--- src/rtl/rvv_backend_decode_seq_pkg.sv ---
// Shared types and sizing for the RVV decode sequencer slice.
package rvv_backend_decode_seq_pkg;

  localparam int NUM_DE_UOP      = 4;
  localparam int UOP_INDEX_WIDTH = 3;
  localparam int UQ_FREE_WIDTH   = 4;
  localparam int DE_CNT_WIDTH    = $clog2(NUM_DE_UOP + 1);

  // Sequencer states kept as plain constants for legacy tooling
  typedef logic [0:0] DE_STATE_e;
  localparam DE_STATE_e DE_IDLE = 1'b0;
  localparam DE_STATE_e DE_MID  = 1'b1;

  typedef struct packed {
    logic [6:0] opcode;
    logic [4:0] vd;
    logic [4:0] vs1;
    logic [4:0] vs2;
    logic [2:0] funct3;
    logic [5:0] funct6;
    logic [2:0] vlmul;
  } RVVCmd;

  typedef struct packed {
    logic [6:0]                 opcode;
    logic [4:0]                 vd;
    logic [UOP_INDEX_WIDTH-1:0] uop_index;
    logic                       last;
  } UOP_QUEUE_t;

endpackage

--- src/rtl/rvv_backend_decode_seq_cnt.sv ---
// Counts contiguous valid lanes from lane 0 and clamps the count to the
// free slots of the downstream queue. Purely combinational.
module rvv_backend_decode_seq_cnt
  import rvv_backend_decode_seq_pkg::*;
#(
  parameter int LANES  = NUM_DE_UOP,
  parameter int CNT_W  = DE_CNT_WIDTH,
  parameter int FREE_W = UQ_FREE_WIDTH
) (
  input  logic [LANES-1:0]  lane_valid,
  input  logic [FREE_W-1:0] free,
  output logic [CNT_W-1:0]  n_dec,
  output logic [CNT_W-1:0]  n_push,
  output logic              contiguous
);

  logic             run_s;
  logic [LANES-1:0] mask_s;

  // Count the run of set valid bits starting at lane 0
  always_comb begin
    n_dec = '0;
    run_s = 1'b1;
    for (int k = 0; k < LANES; k++) begin
      if (run_s && lane_valid[k]) begin
        n_dec = n_dec + CNT_W'(1);
      end else begin
        run_s = 1'b0;
      end
    end
  end

  // Rebuild the ideal thermometer mask to detect holes in the valid pattern
  always_comb begin
    mask_s = '0;
    for (int k = 0; k < LANES; k++) begin
      mask_s[k] = (CNT_W'(k) < n_dec);
    end
    contiguous = (mask_s == lane_valid);
  end

  // Clamp the decoded count to the available queue space
  always_comb begin
    if (free < FREE_W'(n_dec)) begin
      n_push = CNT_W'(free);
    end else begin
      n_push = n_dec;
    end
  end

endmodule

--- src/rtl/rvv_backend_decode_seq.sv ---
// Decode sequencer: tracks uop progress of the CQ head instruction, pushes
// decoded uops into the UQ as space allows and pops the CQ on the final uop.
module rvv_backend_decode_seq
  import rvv_backend_decode_seq_pkg::*;
(
  input  logic                                  clk,
  input  logic                                  rst,
  input  logic                                  inst_valid_cq2de,
  input  RVVCmd                                 inst_cq2de,
  output logic                                  pop_de2cq,
  output logic [UOP_INDEX_WIDTH-1:0]            uop_index_remain,
  input  logic [NUM_DE_UOP-1:0]                 dec_uop_valid,
  input  logic [NUM_DE_UOP-1:0]                 dec_uop_last,
  input  UOP_QUEUE_t [NUM_DE_UOP-1:0]           dec_uop,
  input  logic [UQ_FREE_WIDTH-1:0]              uq_free,
  output logic [NUM_DE_UOP-1:0]                 uop_valid_de2uq,
  output UOP_QUEUE_t [NUM_DE_UOP-1:0]           uop_de2uq,
  input  logic                                  trap_flush_rvv,
  output logic                                  busy
);

  logic [UOP_INDEX_WIDTH-1:0] index_r, index_nxt_s;
  DE_STATE_e                  state_r, state_nxt_s;
  RVVCmd                      inst_hold_r, inst_hold_nxt_s;
  logic [DE_CNT_WIDTH-1:0]    n_dec_s, n_push_s;
  logic                       contiguous_s;
  logic                       go_s, done_s, drop_s;
  logic [NUM_DE_UOP-1:0]      push_mask_s;

  rvv_backend_decode_seq_cnt u_cnt (
    .lane_valid (dec_uop_valid),
    .free       (uq_free),
    .n_dec      (n_dec_s),
    .n_push     (n_push_s),
    .contiguous (contiguous_s)
  );

  assign go_s             = inst_valid_cq2de & ~trap_flush_rvv & ~rst;
  assign uop_index_remain = index_r;
  assign busy             = (state_r == DE_MID);

  // Select pushed lanes, detect the final uop and zero-uop drops
  always_comb begin
    push_mask_s = '0;
    for (int k = 0; k < NUM_DE_UOP; k++) begin
      push_mask_s[k] = (DE_CNT_WIDTH'(k) < n_push_s);
    end
    done_s = |(dec_uop_last & push_mask_s);
    drop_s = (n_dec_s == '0) & ~(|dec_uop_last);
  end

  // Drive UQ push and CQ pop; unpushed lanes carry zero
  always_comb begin
    uop_valid_de2uq = '0;
    uop_de2uq       = '0;
    for (int k = 0; k < NUM_DE_UOP; k++) begin
      if (go_s && push_mask_s[k]) begin
        uop_valid_de2uq[k] = 1'b1;
        uop_de2uq[k]       = dec_uop[k];
      end else begin
        uop_valid_de2uq[k] = 1'b0;
        uop_de2uq[k]       = '0;
      end
    end
    pop_de2cq = go_s & (done_s | drop_s);
  end

  // Next index/state; flush wins over completion, absent head holds progress
  always_comb begin
    state_nxt_s     = state_r;
    index_nxt_s     = index_r;
    inst_hold_nxt_s = inst_hold_r;
    if (trap_flush_rvv) begin
      state_nxt_s = DE_IDLE;
      index_nxt_s = '0;
    end else if (!inst_valid_cq2de) begin
      state_nxt_s = state_r;
      index_nxt_s = index_r;
    end else if (done_s || drop_s) begin
      state_nxt_s = DE_IDLE;
      index_nxt_s = '0;
    end else if (n_push_s != '0) begin
      state_nxt_s = DE_MID;
      index_nxt_s = index_r + UOP_INDEX_WIDTH'(n_push_s);
      if (state_r == DE_IDLE) begin
        inst_hold_nxt_s = inst_cq2de;
      end else begin
        inst_hold_nxt_s = inst_hold_r;
      end
    end else begin
      state_nxt_s = state_r;
      index_nxt_s = index_r;
    end
  end

  // Sequencer state registers with synchronous reset
  always_ff @(posedge clk) begin
    if (rst) begin
      index_r     <= '0;
      state_r     <= DE_IDLE;
      inst_hold_r <= '0;
    end else begin
      index_r     <= index_nxt_s;
      state_r     <= state_nxt_s;
      inst_hold_r <= inst_hold_nxt_s;
    end
  end

  // Protocol checks on decoder output, instruction shape and CQ stability
  always_ff @(posedge clk) begin
    if (!rst && inst_valid_cq2de && !trap_flush_rvv) begin
      assert (contiguous_s)
        else $error("decode_seq: non-contiguous dec_uop_valid %b", dec_uop_valid);
      assert (!drop_s)
        else $error("decode_seq: zero-uop instruction dropped");
      assert (done_s || ({1'b0, index_r} + 4'(n_push_s) <= 4'd7))
        else $error("decode_seq: uop index wrap idx=%0d n_push=%0d", index_r, n_push_s);
      assert ((state_r != DE_MID) || (inst_cq2de == inst_hold_r))
        else $error("decode_seq: CQ head changed mid-instruction");
    end
  end

endmodule

--- config.mk ---
export PLATFORM = ihp-sg13g2
export DESIGN_NAME = rvv_backend_decode_seq
export DESIGN_NICKNAME = d
export VERILOG_FILES = /design/src/rtl/rvv_backend_decode_seq_pkg.sv /design/src/rtl/rvv_backend_decode_seq_cnt.sv /design/src/rtl/rvv_backend_decode_seq.sv
export SDC_FILE = /design/constraint.sdc
export NUM_CORES = 1
export LEC_CHECK = 0
export BUFFER_PORTS_ARGS = -buffer_cell sg13g2_buf_2
export CAP_MARGIN = 20
export CORE_MARGIN = 20
export CORE_UTILIZATION = 24
export CTS_CLUSTER_SIZE = 5
export DETAILED_ROUTE_END_ITERATION = 6
export PLACE_DENSITY = 0.76
export SYNTH_ARGS = -nofsm -noshare
export SYNTH_HDL_FRONTEND = slang
export SYNTH_SLANG_ARGS = --single-unit
export TNS_END_PERCENT = 30
--- constraint.sdc ---
create_clock -name clk -period 2.66 [get_ports clk]
set_clock_uncertainty 0.15 [all_clocks]
set_input_delay 0.798 -clock clk [delete_from_list [all_inputs] [get_ports clk]]
set_output_delay 0.798 -clock clk [all_outputs]
set_load 0.05 [all_outputs]
==> results of run 1 <==
==> worst max-delay path, cell delays in order <==
cell and delay (ps):
sg13g2_buf_16 60, sg13g2_nand2b_2 110, sg13g2_a21o_1 120, sg13g2_a221oi_1 140, sg13g2_nor2b_2 110, sg13g2_a21oi_2 170, sg13g2_buf_8 130, sg13g2_and2_2 120
sg13g2_buf_8 100
==> cells by family (layout without fill, tap and decap cells) <==
kind of cell,count (synthesis),in the layout,share of synthesized area (%)
other,1,4,0.420
buffers and inverters,12,232,7.67
AO/OA/AOI/OAI,19,19,13.1
flip-flops,4,4,11.3
XOR/XNOR,1,1,0.840
AND/OR/NAND/NOR,122,122,66.6
==> worst max path at each step <==
stage	start	slack (ps)	end
global route	uq_free[1]	-220	uop_de2uq[35]
finish	dec_uop_valid[3]	-150	uop_de2uq[39]
CTS	dec_uop_valid[3]	-70	uop_de2uq[32]
floorplan	uq_free[2]	-70	uop_de2uq[38]
global placement	dec_uop_valid[1]	-230	uop_de2uq[33]
detailed placement	dec_uop_valid[1]	-250	uop_de2uq[33]
==> layer usage <==
metal   up-vias  GRT usage [%]  routed length [um]
Metal1      977              -                   -
Metal2      907           22.1                6450
Metal3       60           12.5                4620
Metal4        0              0                 391
Metal5        -              0                   0
==> what timing repair did <==
item	in CTS	in global routing
hold endpoints to repair	0	0
setup endpoints to repair	65	70
pin swaps	31	30
setup buffers	24	3
resized for setup	72	84
==> report_power, final <==
group,total (W),internal [W],switching (W)
clock network,0.0000567,0.0000409,0.0000157
logic,0.000169,0.0000926,0.0000768
registers,0.0000833,0.0000827,0.000000582
==> cells in the mapped netlist, types with 2 or more instances <==
library cell	n
sg13g2_and2_1	69
sg13g2_buf_8	3
sg13g2_buf_1	2
sg13g2_a21o_1	2
sg13g2_nand4_1	3
sg13g2_nor2_1	8
sg13g2_nor2_2	2
sg13g2_nand2_1	5
sg13g2_a21oi_2	4
sg13g2_o21ai_1	3
sg13g2_dfrbpq_1	4
sg13g2_a21oi_1	4
sg13g2_nand2b_1	4
sg13g2_a221oi_1	4
sg13g2_or2_1	2
sg13g2_nand3b_1	5
sg13g2_inv_1	6
sg13g2_nor2b_1	4
sg13g2_or4_1	2
sg13g2_nand3_1	9
sg13g2_nor3_1	3
sg13g2_a22oi_1	2
sg13g2_and4_1	3
==> state kept, by name, summed over array words and instances, names as in the netlist <==
register          count
uop_index_remain      3
busy                  1
==> layout by cell type, fill, tap and decap left out, drive strengths merged <==
master,instances
nor4,1
and4,3
nor3,4
nand3b,5
nand3,9
or2,2
a22oi,2
buf,226
nand4,3
nand2b,4
a21o,2
tiehi,4
a21oi,8
and2,69
or4,2
nand2,5
nor2,10
inv,6
a221oi,4
xnor2,1
o21ai,3
dfrbpq,4
nor2b,5
==> area by class of cell <==
cell class                      instances  area [sq um]  share of cell area (%)
Tie cell                                4          29.0                   0.622
Multi-Input combinational cell        142          1490                    32.0
Inverter                                6          34.5                   0.739
Clock buffer                            3          43.5                   0.933
Timing Repair Buffer                  223          2870                    61.5
Sequential cell                         4           196                    4.20
==> stage by stage <==
step | cells | hold slack [ps]
2_1_floorplan | 162 | 315
4_1_cts | 384 | 237
6_report | 382 | 231
3_5_place_dp | 357 | 227
3_3_place_gp | 357 | 222
5_1_grt | 382 | 250
==> results.txt, run 1 <==
The flow ran to the end, but the final reports show violations. The checks that failed: negative setup slack. The number of max-fanout violations in the final report is 0. The number of endpoints failing setup at the final stage came out at 39. The worst-case setup slack after placement is -252 ps.

The count of state elements after synthesis is 4. Measured along the x axis, the die boundary spans 125 um. The post-layout worst setup margin came out at -151 ps.

The clock transition at the registers of the reported paths is 30 ps. The number of warnings printed during yosys synthesis is 1. Counting every sink on the clock net gives 4. The number of buffers between clock root and the deepest sink is 2. The worst reg-to-reg path cell count came out at 5. The largest net degree at the start of global routing came out at 9.

The area enclosed by the die boundary is 0.0156 sq mm. In the global route stage, overall resource usage came out at 8.34%. The final layout contains routed wiring with a total length of 11.5 mm.

The setup check on the worst reg-to-reg path leaves a slack of 1490 ps. The final-stage net count is 498. The fraction of final layout cells sized beyond drive strength 1 came out at 56.5%. The endpoint identified for the worst register-to-register timing path is uop_index_remain[1]$_SDFFE_PP0P_.

The post-route DRC violation count came out at 0. The effective utilization at floorplan is 25.8%. The CTS buffer count came out at 3.

The kind of critical path is primary input to output port. The mapped cell area is 0.00173 sq mm. Setup repair after global routing could not meet its margin everywhere. The number of standard-cell rows in the floorplan is 21. The overflow left after global routing came out at 0.

The chip height came out at 125 um. The number of DRC violations after detailed-routing iteration 0 is 150. The number of cells on the worst hold path is 2.

The detailed-router iteration count before antenna repair is 4. Counting every instance in the synthesized netlist gives 159. 187 I/O pins were placed. The critical-path maximum fanout is 8.

The startpoint identified for the worst hold timing path is busy$_SDFFE_PP0P_. The path class of the tightest hold or removal check is register to register. The area fraction of the dominant cell type after synthesis is 36.2%.

The slew at the pin with the worst max-slew slack came out at 250 ps. The number of slew-limit violations in the final report is 0. After detailed routing, the average wire length per cell comes to 30.0 um. The per-instance average area after synthesis came out at 10.9 sq um. The TritonCTS clock tree is done. The number of fillers in the final layout is 307. For this floorplan the total number of well-tap instances is 0. The sequential cell area fraction in the yosys report is 11.3%.

The portion of the clock cycle consumed by the worst path in the final layout is 106%. The data arrival time of the critical path is 1860 ps. The total power draw came out at 0.000309 W. The final critical path time including I/O delays and setup came out at 2810 ps.

The worst setup path is captured at an output port. The worst setup path is launched from a primary input. The area after detailed placement is 0.00343 sq mm. With fillers left out, the area of the finished cells amounts to 0.00467 sq mm. The area growth from synthesis to layout is 170%. The hold buffer count at CTS came out at 0.

The via density per instance came out at 5.09. The path with the worst hold slack has its endpoint at busy$_SDFFE_PP0P_. The fmax is 356 MHz. sg13g2_and2_1 takes more of the synthesized area than any other cell. The worst-case IR drop observed on VDD is 2.69 mV. The global-route wire length before repair is 14.2 mm. The initial antenna violation count is 0. The leakage power of the design came out at 198 nW. The core utilization of the finished layout came out at 69.6%. The startpoint identified for the worst register-to-register timing path is uop_index_remain[0]$_SDFFE_PP0P_. The power density of the placed cells came out at 66.3 mW/mm^2. The worst-skew pair later-pin latency came out at 150 ps. The most used flip-flop cell after synthesis is sg13g2_dfrbpq_1. The final antenna-violating net count is 0. The total area inside the core boundary comes to 0.00671 sq mm.

The data required time of the worst path is 1710 ps. The via count of the first global-routing pass was 1848. The number of hold violations in the final report came out at 0. The H-tree depth is 1.

In this run, distinct cell masters in the synthesized netlist total 29. The detailed-route via count is 1944. The antenna cell count came out at 0. Sorting the synthesized cells by area gives the leading types as sg13g2_and2_1 36%, sg13g2_dfrbpq_1 11%, sg13g2_nand3_1 4.7%, sg13g2_buf_8 4.1%, sg13g2_nand3b_1 3.7%. The clock tree root buffer cell is sg13g2_buf_4. Max-cap violations in this run came to 0.

Routability-driven placement finished with a final weighted congestion of 0.631. Summed over all nets, the half-perimeter wirelength after detailed placement is 7.80 mm. The number of port buffers is 152.

The worst slew margin relative to its limit is 90.0%. The total negative slack for setup checks is -3670 ps.
No activity file was read; power rests on OpenSTA's default activity.
==> run 2: changes to the inputs <==
--- a/config.mk
+++ b/config.mk
@@ -7,11 +7,14 @@
 export LEC_CHECK = 0
 export BUFFER_PORTS_ARGS = -buffer_cell sg13g2_buf_2
 export CAP_MARGIN = 20
+export CELL_PAD_IN_SITES_DETAIL_PLACEMENT = 1
+export CELL_PAD_IN_SITES_GLOBAL_PLACEMENT = 2
+export CORE_ASPECT_RATIO = 0.5
 export CORE_MARGIN = 20
-export CORE_UTILIZATION = 24
+export CORE_UTILIZATION = 11
 export CTS_CLUSTER_SIZE = 5
 export DETAILED_ROUTE_END_ITERATION = 6
-export PLACE_DENSITY = 0.76
+export PLACE_DENSITY = 0.83
 export SYNTH_ARGS = -nofsm -noshare
 export SYNTH_HDL_FRONTEND = slang
 export SYNTH_SLANG_ARGS = --single-unit
==> constraint.sdc (replaced) <==
create_clock -name clk -period 2.35 [get_ports clk]
set_clock_uncertainty 0.15 [all_clocks]
set_input_delay 0.705 -clock clk [delete_from_list [all_inputs] [get_ports clk]]
set_output_delay 0.705 -clock clk [all_outputs]
set_load 0.05 [all_outputs]
==> run 2 against run 1 <==
Compared with the run above: the flow still finishes with violations (negative setup slack); setup slack lost 110 ps; register-to-register slack got worse by 370 ps; count of clock-buffer cells in the layout unchanged; wire length rose by 4.5%; first-iteration DRC count shrank 49%; total power rose by 32%; sequential power increased by 13%; combinational power increased by 15%; core utilization down 36 points; non-clock buffer count up 3; cell area grew 5.0%.
==> results.txt, run 2 (synthesis gave the netlist of run 1 again) <==
Result of the run: complete, but fails checks (unchanged). Failing checks: negative setup slack (unchanged). The post-route cell area was 0.00490 sq mm (was 0.00467 sq mm). The reported max-cap violation count is 0 (unchanged).

The slew at the pin with the worst max-slew slack is 238 ps (was 250 ps). The kind of critical path is primary input to output port (unchanged). The layout overhead on the synthesized area was 184% (was 170%). The width of the die is 217 um (was 125 um). The commonest non-fill, non-tap cell in the layout is sg13g2_buf_2 (unchanged). The post-route DRC violation count is 0 (unchanged). The clock tree root buffer cell is sg13g2_buf_8 (was sg13g2_buf_4). The overflow left after global routing was 0 (unchanged). The CTS buffer count is 3 (unchanged). The worst slew margin relative to its limit is 90.5% (was 90.0%). The TritonCTS clock tree is done (unchanged). The Metal4 layer wire length in the routed design came to 192 um (was 391 um). The type of origin of the critical path is a primary input (unchanged). The number of fillers in the final layout came out at 1117 (was 307). The detailed-router iteration count before antenna repair is 4 (unchanged). The area enclosed by the die boundary is 0.0279 sq mm (was 0.0156 sq mm).

The nature of the critical path endpoint was an output port (unchanged). The final weighted congestion of routability-driven global placement came out at 0.516 (was 0.631). The cell type with the highest occurrence count on the critical path is sg13g2_a21oi_2 (was sg13g2_buf_8). The number of max-fanout violations in the final report is 0 (unchanged).

The initial antenna violation count came out at 0 (unchanged). The count of placed standard cells in the final layout, fillers left out came out at 385 (was 382). The chip height came out at 129 um (was 125 um). The data required time of the worst path is 1490 ps (was 1710 ps). The total detailed-routing wirelength came to 12.0 mm (was 11.5 mm). The family of cells with the greatest summed delay on the critical path is compound AO/OA/AOI/OAI gates (unchanged). The number of clock sinks seen by CTS came to 4 (unchanged). The effective utilization at floorplan came out at 11.8% (was 25.8%). The number of placed I/O pins is 187 (unchanged).

The clock transition at the registers of the reported paths came out at 20 ps (was 30 ps). The number of endpoints failing setup at the final stage is 69 (was 39). The portion of the clock cycle consumed by the worst path in the final layout is 111%. The final antenna-violating net count came out at 0 (unchanged). The number of buffers and inverters on the critical path came out at 3 (unchanged). The number of flip-flops under the largest register name is 3 (unchanged). The type of the worst min-delay path is register to register (unchanged).

The critical-path cell with the highest stage delay is sg13g2_a221oi_1 (was sg13g2_a21oi_2). The area after detailed placement is 0.00354 sq mm (was 0.00343 sq mm). The number of standard-cell rows in the floorplan came out at 22 (was 21).

The core area is 0.0147 sq mm (was 0.00671 sq mm). The number of DRC violations after detailed-routing iteration 0 came out at 77 (was 150). The core utilization of the finished layout is 33.4% (was 69.6%). The largest net degree at the start of global routing is 9 (unchanged). The post-DP HPWL is 9.53 mm (was 7.80 mm). The global-route wire length before repair came out at 16.3 mm (was 14.2 mm).

The placed cell count came to 365 (was 357). Commonest cells after routing, fill and taps aside: 94 x sg13g2_buf_2, 68 x sg13g2_buf_8, 50 x sg13g2_buf_1, 36 x sg13g2_and2_1, 33 x sg13g2_and2_2 (was 95 x sg13g2_buf_2, 51 x sg13g2_buf_1, 50 x sg13g2_and2_1, 44 x sg13g2_buf_8, 32 x sg13g2_buf_4). The global-route usage over all layers was 5.28% (was 8.34%). The fmax came out at 383 MHz. The number of buffers between clock root and the deepest sink came out at 2 (unchanged). Counting I/O delays and the setup requirement, the final critical path takes 2610 ps.

The power density of the placed cells is 83.3 mW/mm^2 (was 66.3 mW/mm^2). The number of port buffers was 152 (unchanged). The number of hold violations in the final report came out at 0 (unchanged). The critical-path maximum fanout came to 5 (was 8). The H-tree depth came out at 1 (unchanged).

The detailed-route via count is 1886 (was 1944). The wire length per cell came to 31.1 um (was 30.0 um). The detailed-routing wirelength on Metal2 was 8.45 mm (was 6.45 mm).

The delay of the slowest cell on the worst path came out at 230 ps (was 170 ps). The via count of the first global-routing pass came to 2009 (was 1848). The maximum ir drop on the vdd rail is 2.73 mV (was 2.69 mV).

The post-layout worst setup margin came out at -261 ps (was -151 ps). The data arrival time of the critical path is 1760 ps (was 1860 ps). The routed length on Metal3 is 3.33 mm (was 4.62 mm). The fraction of final layout cells sized beyond drive strength 1 came out at 59.2% (was 56.5%). The hold buffer count at CTS is 0 (unchanged). The via density per instance is 4.90 (was 5.09).

RSZ-0062 raised after global routing: yes (unchanged). The worst-skew pair later-pin latency is 120 ps (was 150 ps). The number of slew-limit violations in the final report is 0 (unchanged). The leakage power of the design is 638 nW (was 198 nW). Cells along the critical path: buf_16 > or2_1 > a21oi_2 > a221oi_1 > nor2b_2 > a21oi_2 > buf_2 > and2_1 > buf_8 (was buf_16 > nand2b_2 > a21o_1 > a221oi_1 > nor2b_2 > a21oi_2 > buf_8 > and2_2 > buf_8). The antenna cell count is 0 (unchanged). The uppermost layer routed is Metal4 (unchanged). The final-stage net count is 501 (was 498).

The number of tap cells inserted was 0 (unchanged).
run 2: cell count changes in the layout (fill, tap and decap cells not counted), sizes merged:
cell  delta
buf      +3
run 2: report_power, final:
group / internal (W) / switching [W]
registers: 0.0000938 / 0.000000715
logic: 0.000108 / 0.0000863
clock network: 0.0000933 / 0.0000251
run 2: cell type report:
| cell class | count | area (sq um) | area share (%) |
|---|---|---|---|
| timing repair buffer | 226 | 3090 | 63.0 |
| multi-input combinational | 142 | 1480 | 30.3 |
| tie | 4 | 29.0 | 0.592 |
| sequential | 4 | 196 | 4.00 |
| clock buffer | 3 | 70.8 | 1.44 |
| inverter | 6 | 32.7 | 0.666 |
run 2: metrics by stage:
stage	power, W	hold WS (ps)	TNS [ps]	setup slack [ps]
2_1_floorplan	0.000161	315	-4020	-134
3_3_place_gp	0.000240	217	-16010	-325
3_5_place_dp	0.000242	230	-16860	-349
4_1_cts	0.000399	244	-10070	-240
5_1_grt	0.000427	258	-15430	-334
6_report	0.000408	235	-11470	-261
run 2: path summary, 6_finish.rpt:
path	from	endpoint	slack, ps	cells past startpoint
min reg2reg	busy$_SDFFE_PP0P_	busy$_SDFFE_PP0P_	240	2
min	busy$_SDFFE_PP0P_	busy$_SDFFE_PP0P_	240	2
max reg2reg	uop_index_remain[0]$_SDFFE_PP0P_	uop_index_remain[2]$_SDFFE_PP0P_	1120	5
max	dec_uop_valid[1]	uop_de2uq[36]	-260	9
run 2: what timing repair did:
item                       CTS  global route
pin swaps                   42            19
gates cloned                 0             0
setup buffers               16            11
gates resized for setup    145            18
setup endpoints to repair   69            72
run 2: per-layer routing:
metal   vias up  GRT usage, %
Metal4        0             0
Metal2      876          16.9
Metal1      986             -
Metal3       24          5.86
Metal5        -             0
run 2: worst min-delay path, cell delays in order, from the launching register on:
cell and delay, ps:
sg13g2_dfrbpq_1 170, sg13g2_a21o_1 110, sg13g2_and2_1 70
==> run 3: changes to the inputs <==
==> constraint.sdc (replaced) <==
create_clock -name clk -period 2.35 [get_ports clk]
set_clock_uncertainty 0.15 [all_clocks]
set_input_delay 0.235 -clock clk [delete_from_list [all_inputs] [get_ports clk]]
set_output_delay 0.235 -clock clk [all_outputs]
set_load 0.05 [all_outputs]
==> run 3 against run 2 <==
Compared with the run above: the run now ends clean; die area unchanged; core utilization decreased by 12 points; sequential power about the same; non-clock buffer count decreased by 65; flip-flop and latch count unchanged; cell count decreased by 17%; setup slack improved by 690 ps; combinational power decreased by 35%; count of clock-buffer cells in the layout unchanged.
==> results.txt, run 3 (synthesis gave the netlist of run 1 again) <==
Result of the run: complete, no violations (was complete, but fails checks). The critical-path cell with the highest stage delay is sg13g2_a221oi_1 (unchanged). The power density of the placed cells is 107 mW/mm^2 (was 83.3 mW/mm^2). The routed length on Metal3 came out at 3.05 mm (was 3.33 mm). The data arrival time of the critical path came out at 1540 ps (was 1760 ps). The number of clock sinks seen by CTS came out at 4 (unchanged). The number of placed I/O pins came out at 187 (unchanged).

The fmax came out at 520 MHz (was 383 MHz). The family of cells with the greatest summed delay on the critical path is compound AO/OA/AOI/OAI gates (unchanged). The core utilization of the finished layout came to 21.5% (was 33.4%). The final weighted congestion of routability-driven global placement is 0.565 (was 0.516). The global-route usage over all layers came out at 4.40% (was 5.28%).

The leakage power of the design came out at 705 nW (was 638 nW). The chip height came to 129 um (unchanged). The Metal4 layer wire length in the routed design came out at 11 um (was 192 um). The nature of the critical path endpoint is an output port (unchanged). The worst slew margin relative to its limit came out at 90.1% (was 90.5%). The slew at the pin with the worst max-slew slack came out at 249 ps (was 238 ps). The via count of the first global-routing pass is 1666 (was 2009). The initial antenna violation count came out at 0 (unchanged). The delay of the slowest cell on the worst path is 260 ps (was 230 ps). The total negative slack for setup checks came to 0 ps (was -11470 ps). The fraction of final layout cells sized beyond drive strength 1 is 50.9% (was 59.2%). The number of DRC violations after detailed-routing iteration 0 came to 84 (was 77). The number of buffers between clock root and the deepest sink is 2 (unchanged). The commonest non-fill, non-tap cell in the layout was sg13g2_buf_2 (unchanged).

The kind of critical path is primary input to output port (unchanged). RSZ-0062 raised after global routing: no (was yes). The effective utilization at floorplan came out at 11.8% (unchanged). The total detailed-routing wirelength came out at 9.93 mm (was 12.0 mm).

The core area came out at 0.0147 sq mm (unchanged). The overflow left after global routing came out at 0 (unchanged). The critical-path maximum fanout came out at 8 (was 5). Commonest cells after routing, fill and taps aside: 152 x sg13g2_buf_2, 69 x sg13g2_and2_1, 9 x sg13g2_nand3_1, 9 x sg13g2_buf_1, 8 x sg13g2_nor2_1 (was 94 x sg13g2_buf_2, 68 x sg13g2_buf_8, 50 x sg13g2_buf_1, 36 x sg13g2_and2_1, 33 x sg13g2_and2_2). The number of hold violations in the final report was 0 (unchanged).

The number of standard-cell rows in the floorplan is 22 (unchanged). The clock tree root buffer cell is sg13g2_buf_8 (unchanged). The type of the worst min-delay path was primary input to register (was register to register). The data required time of the worst path is 1970 ps (was 1490 ps). The detailed-route via count came to 1572 (was 1886). The detailed-router iteration count before antenna repair is 4 (unchanged).

The width of the die came to 217 um (unchanged). The detailed-routing wirelength on Metal2 is 6.87 mm (was 8.45 mm). The TritonCTS clock tree is done (unchanged).

The number of port buffers is 152 (unchanged). The reported max-cap violation count is 0 (unchanged). The type of origin of the critical path is a primary input (unchanged). The post-route DRC violation count is 0 (unchanged). The count of placed standard cells in the final layout, fillers left out came out at 320 (was 385).

The final-stage net count came out at 436 (was 501). The wire length per cell is 31.0 um (was 31.1 um). The number of max-fanout violations in the final report came out at 0 (unchanged). The largest net degree at the start of global routing is 9 (unchanged). The maximum ir drop on the vdd rail is 1.35 mV (was 2.73 mV). The setup slack on the worst flop-to-flop path is 1150 ps (was 1120 ps).

The number of flip-flops under the largest register name came out at 3 (unchanged). Cells along the critical path: buf_2 > or2_1 > a21oi_2 > a221oi_1 > nor2b_1 > a21oi_2 > buf_1 > and2_1 > buf_2 (was buf_16 > or2_1 > a21oi_2 > a221oi_1 > nor2b_2 > a21oi_2 > buf_2 > and2_1 > buf_8). The clock transition at the registers of the reported paths came out at 20 ps (about the same). The worst-case setup slack after placement came to 378 ps (was -349 ps).

The number of buffers and inverters on the critical path is 3 (unchanged). The final critical path time including I/O delays and setup is 1920 ps (was 2610 ps). The post-DP HPWL came out at 9.25 mm (was 9.53 mm). The number of endpoints failing setup at the final stage is 0 (was 69).

The global-route wire length before repair came out at 13.6 mm (was 16.3 mm). The number of gates resized after CTS is 0 (was 145). The number of slew-limit violations in the final report is 0 (unchanged). The portion of the clock cycle consumed by the worst path in the final layout is 81.8% (was 111%). The H-tree depth came to 1 (unchanged). The placed cell count was 317 (was 365). The total setup buffers inserted after CTS came out at 0 (was 16). The layout overhead on the synthesized area came out at 83.2% (was 184%). The antenna cell count is 0 (unchanged). The hold buffer count at CTS is 0 (unchanged). The post-layout worst setup margin is 428 ps (was -261 ps). The via density per instance was 4.91 (was 4.90). The worst-skew pair later-pin latency came out at 120 ps (about the same). The number of tap cells inserted is 0 (unchanged). The CTS buffer count came out at 3 (unchanged).

The final antenna-violating net count came out at 0 (unchanged). The area enclosed by the die boundary is 0.0279 sq mm (unchanged).
-- run 3: final timing paths --
check / startpoint / endpoint / cells after the start
max: dec_uop_valid[1] / uop_de2uq[46] / 9
min: trap_flush_rvv / busy$_SDFFE_PP0P_ / 3
max reg2reg: uop_index_remain[0]$_SDFFE_PP0P_ / uop_index_remain[2]$_SDFFE_PP0P_ / 5
min reg2reg: busy$_SDFFE_PP0P_ / busy$_SDFFE_PP0P_ / 2
-- run 3: cell type report --
cell class                 count  area (sq um)
timing repair buffer         161          1440
sequential                     4           196
fill                        1186         11500
inverter                       6          32.7
multi-input combinational    142          1390
clock buffer                   3          70.8
tie                            4          29.0
-- run 3: worst reg2reg max path, stage by stage (launching register included) --
cell             delay, ps
sg13g2_dfrbpq_1        230
sg13g2_and2_1          100
sg13g2_a221oi_1        200
sg13g2_a21oi_1         150
sg13g2_or4_1           210
sg13g2_nand3_1          50
-- run 3: metal layers --
layer	track usage [%]	share of wire, %	vias to the layer above
Metal1	-	-	852
Metal4	0	0.11	0
Metal5	0	0	-
Metal3	5.22	31	6
Metal2	13.6	69	714
-- run 3: power by group --
part	total [W]	internal [W]	switching (W)
Clock	0.000117	0.0000932	0.0000229
Sequential	0.0000944	0.0000938	0.000000657
Combinational	0.000127	0.0000579	0.0000695
Total	0.000339	0.000245	0.0000930
-- run 3: through the flow --
stage | total power [W] | hold slack [ps] | cell area (sq um)
6_report | 0.000339 | 206 | 3160
2_1_floorplan | 0.000158 | 225 | 1750
5_1_grt | 0.000354 | 221 | 3160
3_3_place_gp | 0.000221 | 220 | 3090
4_1_cts | 0.000341 | 207 | 3160
3_5_place_dp | 0.000223 | 225 | 3090
